==> src/rtl/accum_rr_scheduler.sv <==
// rtl/accum_rr_scheduler.sv - round-robin scheduler sharing one accumulator among NREQ requesters
// Grants one request at a time, issues a single enable pulse, waits ACC_LAT cycles, then acks.
module accum_rr_scheduler #(
  parameter int NREQ    = 4,
  parameter int WIDTH   = 32,
  parameter int ACC_LAT = 3,
  localparam int IDW    = (NREQ > 1) ? $clog2(NREQ) : 1,
  localparam int CW     = $clog2(ACC_LAT + 1)
) (
  input  logic                    CLK,
  input  logic                    RST,
  input  logic [NREQ-1:0]         req,
  input  logic [NREQ*WIDTH-1:0]   req_value,
  input  logic                    pause,
  output logic [NREQ-1:0]         ack,
  output logic                    acc_enable,
  output logic [WIDTH-1:0]        acc_value,
  output logic                    busy,
  output logic [IDW-1:0]          grant_id,
  output logic [15:0]             txn_count
);

  typedef enum logic [1:0] {S_IDLE, S_ISSUE, S_WAIT, S_ACK} state_t;

  state_t           state_q, state_d;
  logic [CW-1:0]    cnt_q, cnt_d;
  logic [IDW-1:0]   ptr_q, ptr_d;
  logic [IDW-1:0]   grant_id_q, grant_id_d;
  logic [WIDTH-1:0] acc_value_q, acc_value_d;
  logic [15:0]      txn_count_q, txn_count_d;
  logic [NREQ-1:0]  ack_q, ack_d;
  logic             acc_enable_q, acc_enable_d;
  logic             busy_q, busy_d;

  logic             found;
  logic [IDW-1:0]   pick;
  logic [IDW-1:0]   idx;

  // First asserted request at or above ptr, wrapping around
  always_comb begin
    found = 1'b0;
    pick  = '0;
    idx   = '0;
    for (int k = 0; k < NREQ; k++) begin
      idx = IDW'((int'(ptr_q) + k) % NREQ);
      if (!found && req[idx]) begin
        found = 1'b1;
        pick  = idx;
      end
    end
  end

  always_comb begin
    state_d     = state_q;
    cnt_d       = cnt_q;
    ptr_d       = ptr_q;
    grant_id_d  = grant_id_q;
    acc_value_d = acc_value_q;
    txn_count_d = txn_count_q;
    ack_d       = '0;
    case (state_q)
      S_IDLE: begin
        if (!pause && found) begin
          state_d     = S_ISSUE;
          grant_id_d  = pick;
          acc_value_d = req_value[int'(pick)*WIDTH +: WIDTH];
        end
      end
      S_ISSUE: begin
        state_d = S_WAIT;
        cnt_d   = CW'(ACC_LAT);
      end
      S_WAIT: begin
        cnt_d = cnt_q - CW'(1);
        if (cnt_q == CW'(1)) begin
          state_d = S_ACK;
          ack_d   = NREQ'(1) << grant_id_q;
        end
      end
      S_ACK: begin
        state_d     = S_IDLE;
        ptr_d       = (grant_id_q == IDW'(NREQ - 1)) ? '0 : grant_id_q + IDW'(1);
        txn_count_d = txn_count_q + 16'd1;
      end
      default: state_d = S_IDLE;
    endcase
    // Registered flags are derived from the state being entered
    acc_enable_d = (state_d == S_ISSUE);
    busy_d       = (state_d != S_IDLE);
  end

  always_ff @(posedge CLK) begin
    if (!RST) begin
      state_q      <= S_IDLE;
      cnt_q        <= '0;
      ptr_q        <= '0;
      grant_id_q   <= '0;
      acc_value_q  <= '0;
      txn_count_q  <= '0;
      ack_q        <= '0;
      acc_enable_q <= 1'b0;
      busy_q       <= 1'b0;
    end else begin
      state_q      <= state_d;
      cnt_q        <= cnt_d;
      ptr_q        <= ptr_d;
      grant_id_q   <= grant_id_d;
      acc_value_q  <= acc_value_d;
      txn_count_q  <= txn_count_d;
      ack_q        <= ack_d;
      acc_enable_q <= acc_enable_d;
      busy_q       <= busy_d;
    end
  end

  assign ack        = ack_q;
  assign acc_enable = acc_enable_q;
  assign acc_value  = acc_value_q;
  assign busy       = busy_q;
  assign grant_id   = grant_id_q;
  assign txn_count  = txn_count_q;

endmodule

==> config.mk <==
export PLATFORM = ihp-sg13g2
export DESIGN_NAME = accum_rr_scheduler
export DESIGN_NICKNAME = d
export VERILOG_FILES = /design/src/rtl/accum_rr_scheduler.sv
export SDC_FILE = /design/constraint.sdc
export NUM_CORES = 1
export LEC_CHECK = 0
export BUFFER_PORTS_ARGS = -buffer_cell sg13g2_buf_4
export CAP_MARGIN = 10
export CORE_UTILIZATION = 48
export CTS_CLUSTER_DIAMETER = 150
export CTS_CLUSTER_SIZE = 5
export DETAILED_ROUTE_END_ITERATION = 16
export GPL_ROUTABILITY_DRIVEN = 0
export PLACE_DENSITY = 0.83
export SLEW_MARGIN = 10
export SYNTH_ARGS = -nofsm -noshare
export SYNTH_HDL_FRONTEND = slang
export SYNTH_SLANG_ARGS = --single-unit
==> constraint.sdc <==
create_clock -name CLK -period 1.45 [get_ports CLK]
set_input_delay 0.2175 -clock CLK [delete_from_list [all_inputs] [get_ports CLK]]
set_output_delay 0.2175 -clock CLK [all_outputs]
set_load 0.02 [all_outputs]
* Yosys cells after proc, flatten, opt, wreduce, memory -nomap -nowiden *
Cells that the tools add are included.

word-level totals
  register bits = 62
  bits of input ports = 135

cells by class
  $add $sub $neg = 6
  equal/unequal tests = 6
  magnitude comparators = 4
  mux-type cells = 21
  shift operators = 2
  reductions and logical operators = 13

operator list
  operator               count
  $shiftx 128x8->32      1
  $add 16x1->16 const B  1
  $mux 2                 7
  $lt 2x3->1 const B     4
  $bmux 1 s2             4
  $mux 1                 8
  $pmux 2 s4             1
  $eq 2x1->1 const B     3
  $eq 2x2->1 const B     3
  $add 2x1->2 const B    2
  $add 2x2->2 const B    2
  $logic_and 1x1->1      4
  $logic_not 1->1        4
  $pmux 2 s2             1
  $reduce_bool 2->1      2
  $shl 1x2->4 const A    1
  $reduce_and 3->1       1
  $logic_not 2->1        1
  $reduce_and 2->1       1
  $sub 2x1->2 const B    1

* Depth between registers and ports, before layout *
Gate-level depths: netlist of the first run.

  depth after elaboration = 16
  mapped depth = 9
  mapped depth without buffers = 7

* Least setup slack after synthesis of the first run *
OpenSTA, ideal clock, no wires.

  path kind = register -> register
  start point = register ptr_q[1]
  end point = register acc_value_q[0] (netlist: acc_value[0])
  buffers on the path = 2
  setup slack = 228 ps
  stages on the path, launching flop included = 9
  setup time = 126 ps
  arrival = 1096 ps
  required time = 1324 ps
  path through = dfrbpq_1 > nand2b_1 > a21oi_1 > nor3_1 > buf_4 > buf_4 > mux2_1 > a22oi_1 > nand3_1

on the way
  cells in the longest elaborated chain, start to end = 14
  elaborated cells between the ends (all ways) = 28

RTL lines
  element                                               line  source
  start, declared                                       27    logic [IDW-1:0] ptr_q, ptr_d;
  start signal, assigned                                106   ptr_q <= ptr_d;
  branches (longest 14 deep; another with $add 2x1->2)  n/a
  end signal, assigned                                  108   acc_value_q <= acc_value_d;
  end, declared                                         29    logic [WIDTH-1:0] acc_value_q, acc_value_d;

Parallel ways; which one is timed is not known. The select of a mux whose other input is x is not followed.
A chain may end at the register's enable or synchronous reset.

* Final worst setup path of the first run *
  start point = register ptr_q[1]
  end point = register acc_value_q[11] (netlist: acc_value[11])

The elaborated chain is that of the path after synthesis.

==> flow_summary.ini, run 1 <==
[setup_path]
worstPathCellList = nand2b_1 -> a21oi_1 -> nor3_2 -> buf_4 -> buf_1 -> mux2_1 -> a22oi_1 -> nand3_1
crit_start = ptr_q[1]$_SDFFE_PN0P_
worstPathRequired_ns = 1.65
path_class = flop to flop
slowest_stage = dfrbpq_2
reg2regPathDepth = 8
r2r-end = acc_value[11]$_SDFFE_PN0P_
start_kind = flop
cp-endpoint = acc_value[11]$_SDFFE_PN0P_
r2r_start = ptr_q[1]$_SDFFE_PN0P_
reg2reg_slack_ns = 0.13
crit_fanout = 7
critical_path_arrival_ns = 1.53
cp.depth = 8
max_stage_delay_ns = 0.21
crit_family = buffers and inverters
path_buf_inv = 2
worst_setup_path_end_kind = flop

[yosys]
syn_area_sq_um = 6280
synthCells = 361
yosys_warnings = 1
synth_seq_cells = 62
yosysSeqAreaShare = 0.483
yosysUniqueCellTypes = 31
avgSynthCellArea_sq_um = 17.4

[floorplanning]
tap_cells = 0
dieWidth_microns = 149
rows = 29
core-area_sq_um = 12500
die_area_sq_um = 22300
start_util = 0.504
io_pins = 191
die_h_microns = 149

[sta]
skew_ns = 0.00287
drv_fanout = 1
slew_headroom = 0.906
max_slew.worst_pin.slew_ns = 0.236
rsz0062_at_grt = no
final.setup.worst_slack_ns = 0.128
drv_slew = 0
period_needed_ns = 1.32
fmax_ghz = 0.756
finalSetupViolations = 0
min_period_over_period = 0.912
hold_violations = 0

[power]
power_density_nw_per_um2 = 458
power_w = 0.00457
p_leak_nw = 244
vdd_drop_max_v = 0.00697

[global_route]
grt_pass1_wl_microns = 27100
grt_max_degree = 17
track_usage = 0.112
antenna_found_initial = 0
grt_pass1_vias = 3808
overflow = 0

[cells_and_area]
fin_util = 0.800
area_growth_pct = 58.7
antenna_cells = 0
nets = 787
drive_above_1_share = 0.353

[route]
first_pass_iters = 4
via_count = 3613
ant_nets = 0
first_iter_violations = 206
drc = 0
via_per_inst = 5.54
wl_per_cell_microns = 27.7
routed_wl_microns = 18000

[clock_tree]
cts_buffers = 17
htreeDepth = 4
insertion_delay_ns = 0.32
cts_tree = done
cts_root_buffer = buf_4
clockBufferDepth = 2
path_clk_slew_ns = 0.03
cts_sinks = 62

[run]
maxCapViolations = 0

[placement]
port_buffers = 190
place_hpwl_microns = 15000
pre_cts_ws_ns = -0.00272

[run_status]
violations = fanout limit
run_status = finished, violations left

[worst_hold_path]
hold_path_class = primary input to flop
[cell usage after synthesis (all sizes together)]
cell / n / area share
o21ai: 3 / 0.0043
nor2b: 3 / 0.0043
and4: 3 / 0.0069
nand4: 3 / 0.0052
nor2: 27 / 0.032
xnor2: 11 / 0.025
tiehi: 1 / 0.0012
buf: 27 / 0.055
nor3: 6 / 0.0087
or3: 1 / 0.0020
a221oi: 2 / 0.0046
a22oi: 32 / 0.055
xor2: 7 / 0.016
nand2: 9 / 0.012
a21oi: 5 / 0.0072
nand2b: 2 / 0.0029
inv: 10 / 0.0090
nor4: 2 / 0.0052
mux2: 33 / 0.095
and2: 5 / 0.0072
dfrbpq: 62 / 0.48
and3: 3 / 0.0061
or2: 2 / 0.0029
nand3b: 1 / 0.0020
nand3: 101 / 0.15
[layer usage]
layer   GRT usage  up-vias  wire length (microns)  share of wire
Metal2      0.265     1628                   9100           0.50
Metal1          -     1880                      -              -
Metal3      0.185      102                   8280           0.46
Metal5          0        -                     26         0.0014
Metal4    0.00598        3                    625          0.035
[cell type report]
class,instances,area [sq um]
multi-input cells,261,2840
clock inverters,2,10.9
fillers,509,2500
inverters,10,56.2
repair buffers,238,3180
clock buffers,17,392
flip-flops and latches,62,3040
tie cells,62,450
[flip-flops by register name, indices dropped and copies added, names as in the netlist]
name and count:
acc_enable 1, cnt_q 2, txn_count 16, ptr_q 2, busy 1, acc_value 32, state_q 2, grant_id 2
ack 4
[kinds of logic after synthesis]
group,share of synthesized area
simple gates,0.243
buf+inv,0.0644
other cells,0.00116
flops,0.483
mux,0.0953
compound gates,0.0714
xor+xnor,0.0416
[metrics by stage]
stage / TNS (ns) / hold slack, ns / instances / area, sq um
CTS: 0 / 0.0530 / 651 / 9930
floorplan: 0 / 0.301 / 422 / 6730
global route: 0 / 0.0385 / 652 / 9970
detailed placement: -0.00272 / 0.310 / 632 / 9530
global placement: 0 / 0.308 / 632 / 9530
finish: 0 / 0.0644 / 652 / 9970
[power breakdown]
group          total, W  internal [W]  switching [W]
registers       0.00252       0.00247      0.0000541
clock network   0.00131      0.000833       0.000477
logic          0.000736      0.000419       0.000317
total           0.00457       0.00372       0.000848
[worst min-delay path by stage]
| stage | slack [ns] | cells after the start | startpoint | end |
|---|---|---|---|---|
| after floorplan | 0.30 | 2 | ptr_q[0]$_SDFFE_PN0P_ | ptr_q[0]$_SDFFE_PN0P_ |
| after CTS | 0.05 | 2 | RST | grant_id[1]$_SDFFE_PN0P_ |
| after global placement | 0.31 | 1 | grant_id[1]$_SDFFE_PN0P_ | ack[0]$_SDFF_PP0_ |
| after global routing | 0.04 | 2 | RST | grant_id[1]$_SDFFE_PN0P_ |
| final | 0.06 | 2 | RST | grant_id[1]$_SDFFE_PN0P_ |
| after detailed placement | 0.31 | 1 | grant_id[1]$_SDFFE_PN0P_ | ack[0]$_SDFF_PP0_ |
[cell usage in the layout (no fill, tap or decap), types with 5 or more instances in the layout]
| cell type | synthesis | routed |
|---|---|---|
| a21oi_1 | 5 | 5 |
| a22oi_1 | 32 | 32 |
| and2_1 | 5 | 5 |
| buf_1 | 16 | 32 |
| buf_2 | 0 | 9 |
| buf_4 | 3 | 197 |
| buf_8 | 8 | 17 |
| dfrbpq_1 | 62 | 61 |
| inv_1 | 9 | 11 |
| mux2_1 | 33 | 33 |
| nand2_1 | 7 | 7 |
| nand3_1 | 101 | 101 |
| nor2_1 | 26 | 26 |
| nor3_1 | 6 | 5 |
| tiehi | 1 | 62 |
| xnor2_1 | 11 | 11 |
| xor2_1 | 7 | 7 |
[repair_timing]
item / in CTS / in global routing
setup endpoints to repair: 0 / 26
resized for setup: 0 / 7
hold buffers: 0 / 0
setup buffers: 0 / 1
Power figures use the tool's default switching activity.
==> run 2, diff against run 1 <==
--- a/config.mk
+++ b/config.mk
@@ -13,6 +13,7 @@
 export DETAILED_ROUTE_END_ITERATION = 16
 export GPL_ROUTABILITY_DRIVEN = 0
 export PLACE_DENSITY = 0.83
+export RECOVER_POWER = 50
 export SLEW_MARGIN = 10
 export SYNTH_ARGS = -nofsm -noshare
 export SYNTH_HDL_FRONTEND = slang
==> constraint.sdc (replaced) <==
create_clock -name CLK -period 1.45 [get_ports CLK]
set_input_delay 0.29 -clock CLK [delete_from_list [all_inputs] [get_ports CLK]]
set_output_delay 0.29 -clock CLK [all_outputs]
set_load 0.02 [all_outputs]
==> run 2 against run 1 <==
  * The flow still finishes with violations (fanout limit)
  * Utilization is 2.1 points lower
  * Die area stayed put
  * First-iteration DRC count is 12% lower
  * Combinational power is 6.8% lower
  * Sequential cell count stayed put
  * Power is 0.98% lower
  * Largest cell class is now flip-flops and latches
  * Sequential power hardly changed
  * Final cell count is 0.15% higher
  * Clock-buffer cell count stayed put
  * Highest routed layer is now Metal4
  * Largest power group unchanged
  * Register-to-register slack worse by 0.03 ns
  * Worst setup slack worse by 0.025 ns
  * Via count is 2.2% lower
==> flow_summary.ini, run 2 (synthesized netlist as in run 1, its figures left out) <==
[global_route]
grt_max_degree = 17
track_usage = 0.112
overflow = 0
grt_pass1_wl_microns = 27300
antenna_found_initial = 0
grt_pass1_vias = 3812

[route]
first_iter_violations = 181
routed_wl_microns = 18000
ant_nets = 0
via_count = 3535
via_per_inst = 5.41
first_pass_iters = 4
drc = 0
wl_per_cell_microns = 27.6

[floorplanning]
io_pins = 191
die_h_microns = 149
tap_cells = 0
die_area_sq_um = 22300
core-area_sq_um = 12500
start_util = 0.504
rows = 29
dieWidth_microns = 149

[clock_tree]
cts_sinks = 62
cts_resized = 0
cts_setup_buffers = 0
clockBufferDepth = 2
cts_tree = done
insertion_delay_ns = 0.33
hold_buffers = 0
cts_root_buffer = buf_4
cts_buffers = 17
path_clk_slew_ns = 0.03
htreeDepth = 4

[power]
internal_power_w = 0.00368
power_density_nw_per_um2 = 466
power_w = 0.00452
p_leak_nw = 254
vdd_drop_max_v = 0.00623
seqPwrFrac = 0.557
p_sw_w = 0.000848
sw_frac_of_total = 0.187
pwr-share-comb = 0.152
p_clk_frac = 0.291

[placement]
place_hpwl_microns = 15200
dpl_cell_area_sq_um = 9650
dp_cells = 634
port_buffers = 190

[cells_and_area]
final_common_cell = buf_4
nets = 788
largest_register_ffs = 32
final_cell_count_no_fill = 653
fin_area_sq_um = 9710
antenna_cells = 0
area_growth_pct = 54.6
drive_above_1_share = 0.291
most-common-layout-cells = 157 x buf_4, 101 x nand3_1, 71 x buf_1

[sta]
finalSetupViolations = 0
hold_violations = 0
min_period_over_period = 0.929
skew_ns = 0.00436
drv_fanout = 1
fmax_ghz = 0.742
max_slew.worst_pin.slew_ns = 0.239
slew_headroom = 0.905
rsz0062_at_grt = no
period_needed_ns = 1.35
drv_slew = 0

[run_status]
run_status = finished, violations left
violations = fanout limit

[setup_path]
crit_fanout = 8
path_buf_inv = 2
worst_setup_path_end_kind = flop
max_stage_delay_ns = 0.23
path_class = flop to flop
crit_family = simple AND/OR/NAND/NOR gates
start_kind = flop
worstPathCellList = nand2b_1 -> a21oi_1 -> nor3_1 -> buf_4 -> buf_2 -> mux2_1 -> a22oi_1 -> nand3_1
critical_path_arrival_ns = 1.55
slowest_stage = dfrbpq_1
worstPathRequired_ns = 1.66

[run]
maxCapViolations = 0

[worst_hold_path]
hold_path_class = primary input to flop
-- run 2: power groups by stage --
stage | Clock [W] | Combinational [W] | Sequential [W]
5_1_grt | 0.00142 | 0.000738 | 0.00253
2_1_floorplan | 0 | 0.000275 | 0.00258
3_3_place_gp | 0 | 0.000723 | 0.00254
4_1_cts | 0.00134 | 0.000743 | 0.00252
6_report | 0.00132 | 0.000686 | 0.00252
3_5_place_dp | 0 | 0.000739 | 0.00255
-- run 2: per-layer routing --
layer   vias up  wire length (microns)  track usage
Metal5        -                      0            0
Metal4        0                    398      0.00268
Metal3       72                   8280        0.184
Metal2     1582                   9350        0.271
Metal1     1881                      -            -
-- run 2: final timing paths --
kind | start | endpoint | slack, ns | depth (start not counted)
setup / recovery | ptr_q[1]$_SDFFE_PN0P_ | acc_value[21]$_SDFFE_PN0P_ | 0.10 | 8
hold / removal | RST | grant_id[0]$_SDFFE_PN0P_ | 0.13 | 2
setup reg to reg | ptr_q[1]$_SDFFE_PN0P_ | acc_value[21]$_SDFFE_PN0P_ | 0.10 | 8
hold reg to reg | txn_count[15]$_SDFFE_PN0P_ | txn_count[15]$_SDFFE_PN0P_ | 0.32 | 2
-- run 2: layout make-up --
| type | count | area (sq um) |
|---|---|---|
| Sequential cell | 62 | 3040 |
| Timing Repair Buffer | 239 | 2930 |
| Multi-Input combinational cell | 261 | 2830 |
| Fill cell | 521 | 2760 |
| Tie cell | 62 | 450 |
| Clock buffer | 17 | 392 |
| Inverter | 10 | 56.2 |
| Clock inverter | 2 | 10.9 |
-- run 2: metrics by stage --
stage / TNS [ns] / hold slack, ns / worst slack, ns / util
detailed placement: -0.0301 / 0.321 / -0.0241 / 0.774
CTS: 0 / 0.117 / 0.0973 / 0.806
floorplan: 0 / 0.301 / 0.159 / -
global placement: 0 / 0.313 / 0.0188 / 0.774
finish: 0 / 0.126 / 0.102 / 0.779
global route: 0 / 0.106 / 0.00121 / 0.779
-- run 2: worst register-to-register path, stage by stage, from the launching register on --
cell      delay [ns]
dfrbpq_1        0.23
nand2b_1        0.10
a21oi_1         0.08
nor3_1          0.15
buf_4           0.17
buf_2           0.12
mux2_1          0.17
a22oi_1         0.10
nand3_1         0.10
==> run 3, diff against run 2 <==
--- a/config.mk
+++ b/config.mk
@@ -5,9 +5,12 @@
 export SDC_FILE = /design/constraint.sdc
 export NUM_CORES = 1
 export LEC_CHECK = 0
+export ABC_AREA = 1
 export BUFFER_PORTS_ARGS = -buffer_cell sg13g2_buf_4
 export CAP_MARGIN = 10
-export CORE_UTILIZATION = 48
+export CELL_PAD_IN_SITES_DETAIL_PLACEMENT = 1
+export CELL_PAD_IN_SITES_GLOBAL_PLACEMENT = 2
+export CORE_UTILIZATION = 29
 export CTS_CLUSTER_DIAMETER = 150
 export CTS_CLUSTER_SIZE = 5
 export DETAILED_ROUTE_END_ITERATION = 16
==> run 3 against run 2 <==
  * Cell area up 28%
  * Combinational power up 98%
  * Non-clock buffer count up 57
  * First-iteration DRC count down 9.4%
  * Clock power up 73%
  * Clock-buffer cell count unchanged
  * The flow finishes with violations (fanout limit, setup timing)
  * Clock skew up 0.0027 ns
==> flow_summary.ini, run 3 <==
[setup_path]
slowest_stage = dfrbpq_2
worstPathCellList = buf_8 -> o21ai_1 -> nand2_1 -> o21ai_1 -> buf_2 -> a21oi_1 -> nand2_2 -> nand2_2 -> buf_8 -> buf_16 -> buf_2 -> nand2b_1 -> nand3_1 -> nand2_1 -> nor2_1 -> nor2_1
worst_setup_path_end_kind = flop
start_kind = flop
reg2regPathDepth = 16
r2r-end = acc_value[21]$_SDFFE_PN0P_
worstPathRequired_ns = 1.63
reg2reg_slack_ns = -0.18
crit_fanout = 8
crit_family = simple AND/OR/NAND/NOR gates
path_buf_inv = 5
r2r_start = ptr_q[0]$_SDFFE_PN0P_
max_stage_delay_ns = 0.20
critical_path_arrival_ns = 1.80
path_class = flop to flop

[yosys]
yosysMostFrequentCell = nand2_1
synth-compound-area-share = 0.0633
post-synth-top-area-cell = dfrbpq_1
synthMuxAreaShare = 0
yosysTopAreaCellShare = 0.404
synthCells = 564
synthSimpleGateAreaFrac = 0.452
synth_seq_cells = 62
synth.area.top_cells = dfrbpq_1 40%, nand2_1 9.1%, nand3b_1 8.5%, nand2b_1 6.5%, nand3_1 6.3%
yosysSeqAreaShare = 0.404
syn_area_sq_um = 7520
yosys_warnings = 1
synth_commonest_cells = 94 x nand2_1, 62 x dfrbpq_1, 56 x nor2_1
synth_xor_area_frac = 0.00386
yosysUniqueCellTypes = 28
synth_comb_area_leader = simple AND/OR/NAND/NOR gates
synth_top_flop_cell = dfrbpq_1
avgSynthCellArea_sq_um = 13.3

[cells_and_area]
antenna_cells = 0
fin_util = 0.489
drive_above_1_share = 0.315
final_common_cell = buf_4
n_fill_cell = 1811
most-common-layout-cells = 170 x buf_4, 84 x nand2_1, 79 x buf_1
seqCellArea_sq_um = 3040
nets = 1036
largest_register_ffs = 32
multi_input_area_sq_um = 4010
area_growth_pct = 65.7

[clock_tree]
insertion_delay_ns = 0.30
cts_tree = done
cts_root_buffer = buf_8
htreeDepth = 4
hold_buffers = 0
path_clk_slew_ns = 0.03
clockBufferDepth = 2
cts_buffers = 17
cts_sinks = 62

[placement]
place_hpwl_microns = 19300
port_buffers = 190

[sta]
timing.hold.ws_ns = 0.182
rsz0062_at_grt = yes
max_slew.worst_pin.slew_ns = 0.291
timing.setup.tns_ns = -3.42
skew_ns = 0.00701
drv_fanout = 1
period_needed_ns = 1.63
min_period_over_period = 1.12
finalSetupViolations = 34
slew_headroom = 0.884
fmax_ghz = 0.615
final.setup.worst_slack_ns = -0.176
hold_violations = 0
drv_slew = 0

[floorplanning]
io_pins = 191
rows = 42
die_h_microns = 196
start_util = 0.295
die_area_sq_um = 38400
tap_cells = 0
core-area_sq_um = 25500
dieWidth_microns = 196

[global_route]
grt_pass1_vias = 5087
antenna_found_initial = 0
track_usage = 0.0824
grt_pass1_wl_microns = 36000
grt_max_degree = 17
overflow = 0

[route]
routed_wl_microns = 23300
first_iter_violations = 164
wl_per_cell_microns = 25.9
drc = 0
first_pass_iters = 4
via_per_inst = 5.09
ant_nets = 0
via_count = 4583

[power]
power_density_nw_per_um2 = 497
p_leak_nw = 831
vdd_drop_max_v = 0.00537

[run]
maxCapViolations = 0

[worst_hold_path]
hold_depth = 3
hold_end = txn_count[14]$_SDFFE_PN0P_
min-delay-start = RST
hold_path_class = primary input to flop

[run_status]
violations = fanout limit, setup timing
run_status = finished, violations left
## run 3: changes by cell type in the layout (fill, tap and decap cells not counted), moves of 17 or more
| cell | change |
|---|---|
| nand2_1 | +77 |
| nand2b_1 | +52 |
| nand3_1 | -49 |
| nand3b_1 | +49 |
| o21ai_1 | +37 |
| mux2_1 | -33 |
| a22oi_1 | -32 |
| buf_16 | +23 |
| nor2_1 | +19 |
| nor2_2 | +17 |
## run 3: worst min-delay path, delay by kind of cell
kind / cells / cell delay (ns)
buf+inv: 1 / 0.08
compound gates: 1 / 0.05
simple gates: 1 / 0.03
## run 3: cells by family (layout without fill, tap and decap cells)
kind of cell | count (synthesis) | after routing
AND/OR/NAND/NOR | 379 | 379
buffers and inverters | 68 | 344
flip-flops | 62 | 62
AO/OA/AOI/OAI | 52 | 52
XOR/XNOR | 2 | 2
other | 1 | 62
## run 3: through the flow
step                cell area (sq um)  setup slack [ns]  total power (W)  std cells
floorplan                        7960            0.0211          0.00318        625
global placement                11300            -0.253          0.00380        860
detailed placement              11300            -0.277          0.00383        860
CTS                             12500            -0.139          0.00626        898
global route                    12500            -0.276          0.00646        901
finish                          12500            -0.176          0.00619        901
## run 3: how the worst max path moves through the flow
stage	end	slack, ns	startpoint	cells after the start
after floorplan	acc_value[12]$_SDFFE_PN0P_	0.02	req[1]	15
after global placement	acc_value[4]$_SDFFE_PN0P_	-0.25	req[1]	16
after detailed placement	acc_value[26]$_SDFFE_PN0P_	-0.28	req[1]	15
after CTS	acc_value[22]$_SDFFE_PN0P_	-0.14	ptr_q[0]$_SDFFE_PN0P_	16
after global routing	acc_value[27]$_SDFFE_PN0P_	-0.28	ptr_q[0]$_SDFFE_PN0P_	15
final	acc_value[21]$_SDFFE_PN0P_	-0.18	ptr_q[0]$_SDFFE_PN0P_	16
## run 3: where the power goes
| group | switching (W) | internal (W) | total (W) |
|---|---|---|---|
| combinational | 0.000627 | 0.000735 | 0.00136 |
| sequential | 0.0000519 | 0.00250 | 0.00255 |
| clock | 0.000628 | 0.00165 | 0.00228 |
## run 3: what timing repair did
item,4_1_cts,5_1_grt
pin swaps,30,20
setup buffers,19,9
gates resized for setup,44,38
setup endpoints to repair,37,41
## run 3: cell type report
type,count,share of cell area
tie cells,62,0.0361
clock inverters,2,0.000874
repair buffers,296,0.322
flip-flops and latches,62,0.245
inverters,29,0.0138
multi-input cells,433,0.322
clock buffers,17,0.0602
## run 3: layer usage
layer,track usage,vias up,routed length (microns)
Metal1,-,2501,-
Metal2,0.215,2044,13300
Metal3,0.123,38,9670
Metal4,0.00208,0,372
Metal5,0,-,0
